--- src/rtl/inst_queue_pkg.sv ---
// Shared types for the fetch-to-decode instruction buffer.
// Entry layout, default depth and modulo pointer helper.
package inst_queue_pkg;

    localparam int unsigned INST_QUEUE_DEPTH = 16;
    localparam int unsigned IQ_PC_W          = 32;
    localparam int unsigned IQ_INSTR_W       = 32;

    typedef struct packed {
        logic [IQ_PC_W-1:0]    pc;
        logic [IQ_INSTR_W-1:0] instr;
    } inst_entry_t;

    // depth is a power of two, so the modulo is a mask
    function automatic logic [31:0] ptr_add(
        input logic [31:0] ptr,
        input logic [31:0] n,
        input logic [31:0] depth
    );
        return (ptr + n) & (depth - 32'd1);
    endfunction

endpackage

--- src/rtl/inst_queue.sv ---
// inst_queue: multi-lane fetch-to-decode instruction buffer.
// Circular store with FWFT read lanes and full / keep-oldest flush.
module inst_queue
    import inst_queue_pkg::*;
#(
    parameter int unsigned DEPTH   = INST_QUEUE_DEPTH,
    parameter int unsigned PUSH_W  = 2,
    parameter int unsigned ISSUE_W = 2,
    parameter int unsigned PC_W    = IQ_PC_W,
    parameter int unsigned INSTR_W = IQ_INSTR_W
) (
    input  logic                                clk,
    input  logic                                reset,
    input  logic [$clog2(PUSH_W+1)-1:0]         push_cnt,
    input  logic [PUSH_W-1:0][PC_W-1:0]         push_pc,
    input  logic [PUSH_W-1:0][INSTR_W-1:0]      push_instr,
    output logic                                push_ready,
    output logic [ISSUE_W-1:0]                  out_valid,
    output logic [ISSUE_W-1:0][PC_W-1:0]        out_pc,
    output logic [ISSUE_W-1:0][INSTR_W-1:0]     out_instr,
    input  logic [$clog2(ISSUE_W+1)-1:0]        pop_cnt,
    input  logic                                flush,
    input  logic                                flush_keep,
    output logic [$clog2(DEPTH+1)-1:0]          count
);

    localparam int unsigned CW  = $clog2(DEPTH+1);
    localparam int unsigned PTW = $clog2(DEPTH);

    inst_entry_t    mem_q [DEPTH];
    logic [PTW-1:0] head_q, head_d;
    logic [PTW-1:0] tail_q, tail_d;
    logic [CW-1:0]  count_q, count_d;
    logic [CW-1:0]  push_req, push_eff;
    logic [CW-1:0]  pop_req, pop_eff;
    logic [CW-1:0]  left;
    logic           wr_en;
    logic [PTW-1:0] rd_ptr [ISSUE_W];

    function automatic logic [PTW-1:0] adv(
        input logic [PTW-1:0] p,
        input logic [CW-1:0]  n
    );
        return PTW'(ptr_add(32'(p), 32'(n), 32'(DEPTH)));
    endfunction

    // Credit only the current occupancy, never a same-cycle pop
    assign push_ready = (count_q <= CW'(DEPTH - PUSH_W));
    assign count      = count_q;

    always_comb begin
        push_req = (CW'(push_cnt) > CW'(PUSH_W)) ? CW'(PUSH_W) : CW'(push_cnt);
        push_eff = push_ready ? push_req : '0;
        pop_req  = (CW'(pop_cnt) > CW'(ISSUE_W)) ? CW'(ISSUE_W) : CW'(pop_cnt);
        pop_eff  = (pop_req > count_q) ? count_q : pop_req;
        left     = count_q - pop_eff;
        wr_en    = !flush && !flush_keep;
        head_d   = adv(head_q, pop_eff);
        tail_d   = adv(tail_q, push_eff);
        count_d  = count_q + push_eff - pop_eff;
        if (flush) begin
            head_d  = '0;
            tail_d  = '0;
            count_d = '0;
        end else if (flush_keep) begin
            count_d = (left != '0) ? CW'(1) : '0;
            tail_d  = adv(head_d, count_d);
        end
    end

    always_ff @(posedge clk) begin
        if (reset) begin
            head_q  <= '0;
            tail_q  <= '0;
            count_q <= '0;
        end else begin
            head_q  <= head_d;
            tail_q  <= tail_d;
            count_q <= count_d;
        end
    end

    always_ff @(posedge clk) begin
        if (!reset && wr_en) begin
            for (int j = 0; j < PUSH_W; j++) begin
                if (CW'(j) < push_eff) begin
                    mem_q[adv(tail_q, CW'(j))] <= '{
                        pc:    IQ_PC_W'(push_pc[j]),
                        instr: IQ_INSTR_W'(push_instr[j])
                    };
                end
            end
        end
    end

    always_comb begin
        for (int i = 0; i < ISSUE_W; i++) begin
            rd_ptr[i]    = adv(head_q, CW'(i));
            out_valid[i] = (count_q > CW'(i));
            out_pc[i]    = PC_W'(mem_q[rd_ptr[i]].pc);
            out_instr[i] = INSTR_W'(mem_q[rd_ptr[i]].instr);
        end
    end

endmodule
--- config.mk ---
export PLATFORM = ihp-sg13g2
export DESIGN_NAME = inst_queue
export DESIGN_NICKNAME = d
export VERILOG_FILES = /design/src/rtl/inst_queue_pkg.sv /design/src/rtl/inst_queue.sv
export SDC_FILE = /design/constraint.sdc
export NUM_CORES = 2
export LEC_CHECK = 0
export BUFFER_PORTS_ARGS = -buffer_cell sg13g2_buf_4
export CORE_MARGIN = 30
export CORE_UTILIZATION = 55
export CTS_BUF_LIST = sg13g2_buf_8
export DETAILED_ROUTE_END_ITERATION = 10
export GPL_TIMING_DRIVEN = 0
export HOLD_SLACK_MARGIN = 0.02
export PLACE_DENSITY = 0.74
export SLEW_MARGIN = 20
export SYNTH_ARGS = -nofsm -noshare
export SYNTH_HDL_FRONTEND = slang
export SYNTH_SLANG_ARGS = --single-unit
--- constraint.sdc ---
create_clock -name clk -period 2.3 [get_ports clk]
set_clock_uncertainty 0.1 [all_clocks]
set_input_delay 0.46 -clock clk [delete_from_list [all_inputs] [get_ports clk]]
set_output_delay 0.46 -clock clk [all_outputs]
set_load 0.02 [all_outputs]
# After elaboration in Yosys (flattened, before gate mapping)
# Memory sizes are Yosys's and may differ from the RTL's. A register that Yosys moved wholly into a read port is not among the register bits.
# Cells that the tools add are included.
# op_classes
addsub	8
mul	0
div_mod_pow	0
magnitude_cmp	8
eq_ne	0
n_shift	0
mux	14
bitwise	0
n_reduce_logical	7
# op_table
operator	count
$gt A5 B1 Y1 const B	2
$mux W5	2
$sub A5 B5 Y5	2
$add A4 B1 Y4 const B	2
$mux W4	2
$mux W1	7
$mux W2	3
$add A5 B2 Y5	1
$gt A2 B5 Y1	1
$le A5 B4 Y1 const B	1
$reduce_bool A5 Y1	1
$add A4 B1 Y4	1
$add A4 B2 Y4	1
$add A4 B4 Y4	1
$gt A2 B2 Y1 const B	2
$lt A1 B2 Y1 const A	2
$logic_not A1 Y1	3
$logic_and A1 B1 Y1	2
$reduce_or A2 Y1	1
# totals
ff_bits	13
latchBits	0
mem_bits_rw	1024
romBits	0
inputBits	136
output_inout_bits	136
wordCells	41
mem_count	1
# mem_list
name	words	word_bits	rd	rd_ports_with_merged_regs	write_ports	line_no	text
mem_q	16	64	2	1	2	inst_queue.sv:30	inst_entry_t mem_q [DEPTH];

# Logic depth before layout (Yosys ltp)
# logic_depth
word_depth	9
ltp_mapped	14
mapped_depth_nobuf	6

# Worst setup path after synthesis
# Ideal clock, no wire load.
# synth_timing
kind	in2reg
from	input flush_keep
to	memory mem_q[5][41] (netlist bit)
setup_ns	0.121
arrival_time_ns	1.663
required_time_ns	2.079
setup_slack_ns	0.416
path_stages	14
path_buffers	8
path_cell_list	buf_16 nor3_2 buf_8 nand3_1 buf_8 buf_16 nor4_2 buf_4 or2_2 buf_8 buf_16 buf_16 nor2_2 a21oi_2
# synth_rtl
item	line_no	text
start, declared	inst_queue.sv:23	input logic flush_keep,
end, declared	inst_queue.sv:30	

==> reports/metrics.csv <==
metric,value,unit
crit_required,1.74,ns
first_pass_iters,11,
clkPwrFrac,23.6,%
wl_per_cell,65.63,µm
drv_fanout,3,
metal2_length,201.6,mm
cts_root_buf,buf_8,
yosysWarnings,1,
fin_crit_sh,127.0,%
finalCriticalPeriod,2.920,ns
ant_nets,0,
avgSynthCellArea,17.37,µm²
grt_pass1_vias,70050,
grt_pass1_wl,772.1,mm
cp_num_buf_inv,10,
antenna_found_initial,4,
crit_fanout,7,
gr-total-overflow,0,
path_clk_slew,0.04,ns
gp_congestion,0.6036,
via_count,83110,
powerDensity,297.8,nW/µm²
yosys_most_used_dff,dfrbpq_1,
cap_violations,0,
tritoncts,done,
dieArea,292200,µm²
startpoint_type,flip-flop,
violations,"max-fanout violations, negative setup slack",
start_util,55.12,%
synth_cell_type_count,39,
drc,0,
p_sw,11.41,mW
portBuffers,140,
sequentialPowerShare,56.8,%
critPathArrivalTime,2.36,ns
p_int,37.38,mW
wl_metal4,152.0,mm
slew_headroom,80.34,%
cp.depth,12,
die_x,540.6,µm
syn2layout_area_growth,28.99,%
final_cell_mix,"a21oi_1, tiehi, dfrbpq_1",
peakVddDrop,15.59,mV
cts_sinks,1037,
p_leak,5852,nW
hold_viol_final,0,
core_area,230400,µm²
drv_slew,0,
critPathMostFrequentCell,buf_16,
drt_first_iter_violations,14540,
hold_slack,0.1338,ns
fin_setup_tns,-73.65,ns
dpl.hpwl,447.5,mm
dpl_cell_area,141900,µm²
rows,127,
ys_ff_latch,1037,
tapCellCount,0,
final_area,163800,µm²
cp_cell_sequence,buf_8 > buf_16 > buf_16 > buf_16 > buf_1 > buf_16 > buf_16 > buf_16 > buf_16 > mux4_1 > mux4_1 > buf_4,
grt_use_total,25.33,%
synthCells,7311,
slowest_stage,mux4_1,
worstMarginPinSlew,0.4929,ns
rsz0062_at_grt,yes,
synth_area,127000,µm²
drive_gt1_share,20.40,%
vias_per_cell,8.576,
fillers,9283,
h-tree-depth,5,
finalNetCount,9813,
layout_commonest_cell,a21oi_1,
cts_buffers,180,
reg2reg_depth,14,
combPwrFrac,19.6,%
swShare,23.39,%
hold_class,primary input to flip-flop,
drt-total-wl,636.0,mm
setup_slack,-0.6201,ns
synth_seq_area_share,40.00,%
clk_path_buf_depth,4,
routed-wl-metal3,240.6,mm
setup_viol,403,
crit_family,buffers and inverters,
critPathCaptureType,output pin,
die_y,540.6,µm
clock_latency,0.53,ns
fmax,342.5,MHz
ioPinCount,272,
grt_max_degree,17,
slowest_delay,0.29,ns
whs_path_depth,3,
total_power,48.80,mW
status,"finished, violations left",
worstSetupPathType,flip-flop to output pin,
==> power by group through the flow <==
stage / Combinational [mW] / Clock [mW] / Sequential [mW]
2_1_floorplan: 4.91 / 0 / 27.3
5_1_grt: 9.74 / 11.7 / 27.7
4_1_cts: 8.54 / 10.9 / 27.5
3_5_place_dp: 7.54 / 0 / 27.8
6_report: 9.55 / 11.5 / 27.7
3_3_place_gp: 7.16 / 0 / 27.7
==> through the flow <==
step / util [%] / instances / setup WS [ns]
final: 71.10 / 9691 / -0.6201
after CTS: 69.05 / 9570 / -0.4846
after detailed placement: 61.57 / 9218 / -2.371
after global routing: 71.09 / 9685 / -0.7351
after floorplan: - / 8347 / 0.4156
after global placement: 59.27 / 8487 / -0.6693
==> cells by family (layout without fill, tap and decap cells) <==
group | after synthesis | count (layout) | synth area share, %
other | 1 | 1043 | 0.005714
AND/OR/NAND/NOR | 2338 | 2338 | 15.56
multiplexers | 602 | 602 | 16.85
XOR/XNOR | 21 | 21 | 0.2400
buffers and inverters | 977 | 2315 | 10.03
flip-flops | 1037 | 1037 | 40.00
AO/OA/AOI/OAI | 2335 | 2335 | 17.32
==> cell usage after synthesis, types with 115 or more instances <==
master    count  area [µm²]
nor2_1      284        2061
buf_2       304        2758
buf_4       157        2279
buf_1       278        2018
nand2_1     785        5697
a22oi_1     115        1248
and2_1      283        2567
mux4_1      525       20000
nor2b_1     734        6659
dfrbpq_1   1037       50800
a21oi_1    1274       11560
o21ai_1     829        7521
buf_8       187        4411
==> per-layer routing <==
layer | vias up | global-route usage [%] | part of all wire [%]
Metal1 | 30750 | - | -
Metal2 | 37460 | 47.02 | 32
Metal3 | 11190 | 38.31 | 38
Metal4 | 3714 | 14.68 | 24
Metal5 | - | 3.197 | 6.6
==> state kept, by name (all words and copies together), names as in the netlist <==
name    count
mem_q    1024
head_q      4
count       5
tail_q      4
==> cell type report <==
class	instances	area (µm²)	area share [%]
Multi-Input combinational cell	5296	63790	38.94
Sequential cell	1037	50810	31.01
Timing Repair Buffer	1166	20840	12.72
Buffer	933	16260	9.922
Tie cell	1037	7526	4.594
Clock buffer	185	4364	2.663
Inverter	26	188.7	0.1152
Antenna cell	6	32.66	0.01993
Clock inverter	5	27.22	0.01661
==> path summary, 6_finish.rpt <==
check | to | slack [ns] | startpoint
max reg2reg | mem_q[10][41] | -0.20 | count[0]
min | mem_q[13][61] | 0.13 | push_pc[61]
max | out_pc[24] | -0.62 | head_q[0]
min reg2reg | mem_q[12][2] | 0.20 | mem_q[12][2]
==> worst min-delay path: stages <==
cell,delay [ns]
buf_1,0.11
a21oi_1,0.09
o21ai_1,0.05
==> repair_timing <==
item	4_1_cts	5_1_grt
endpoints found under the setup margin	907	909
resized for setup	1409	514
hold buffers	0	8
pin swaps	79	111
endpoints found under the hold margin	0	25
setup buffers	170	133
(Power assumes the default switching activity.)
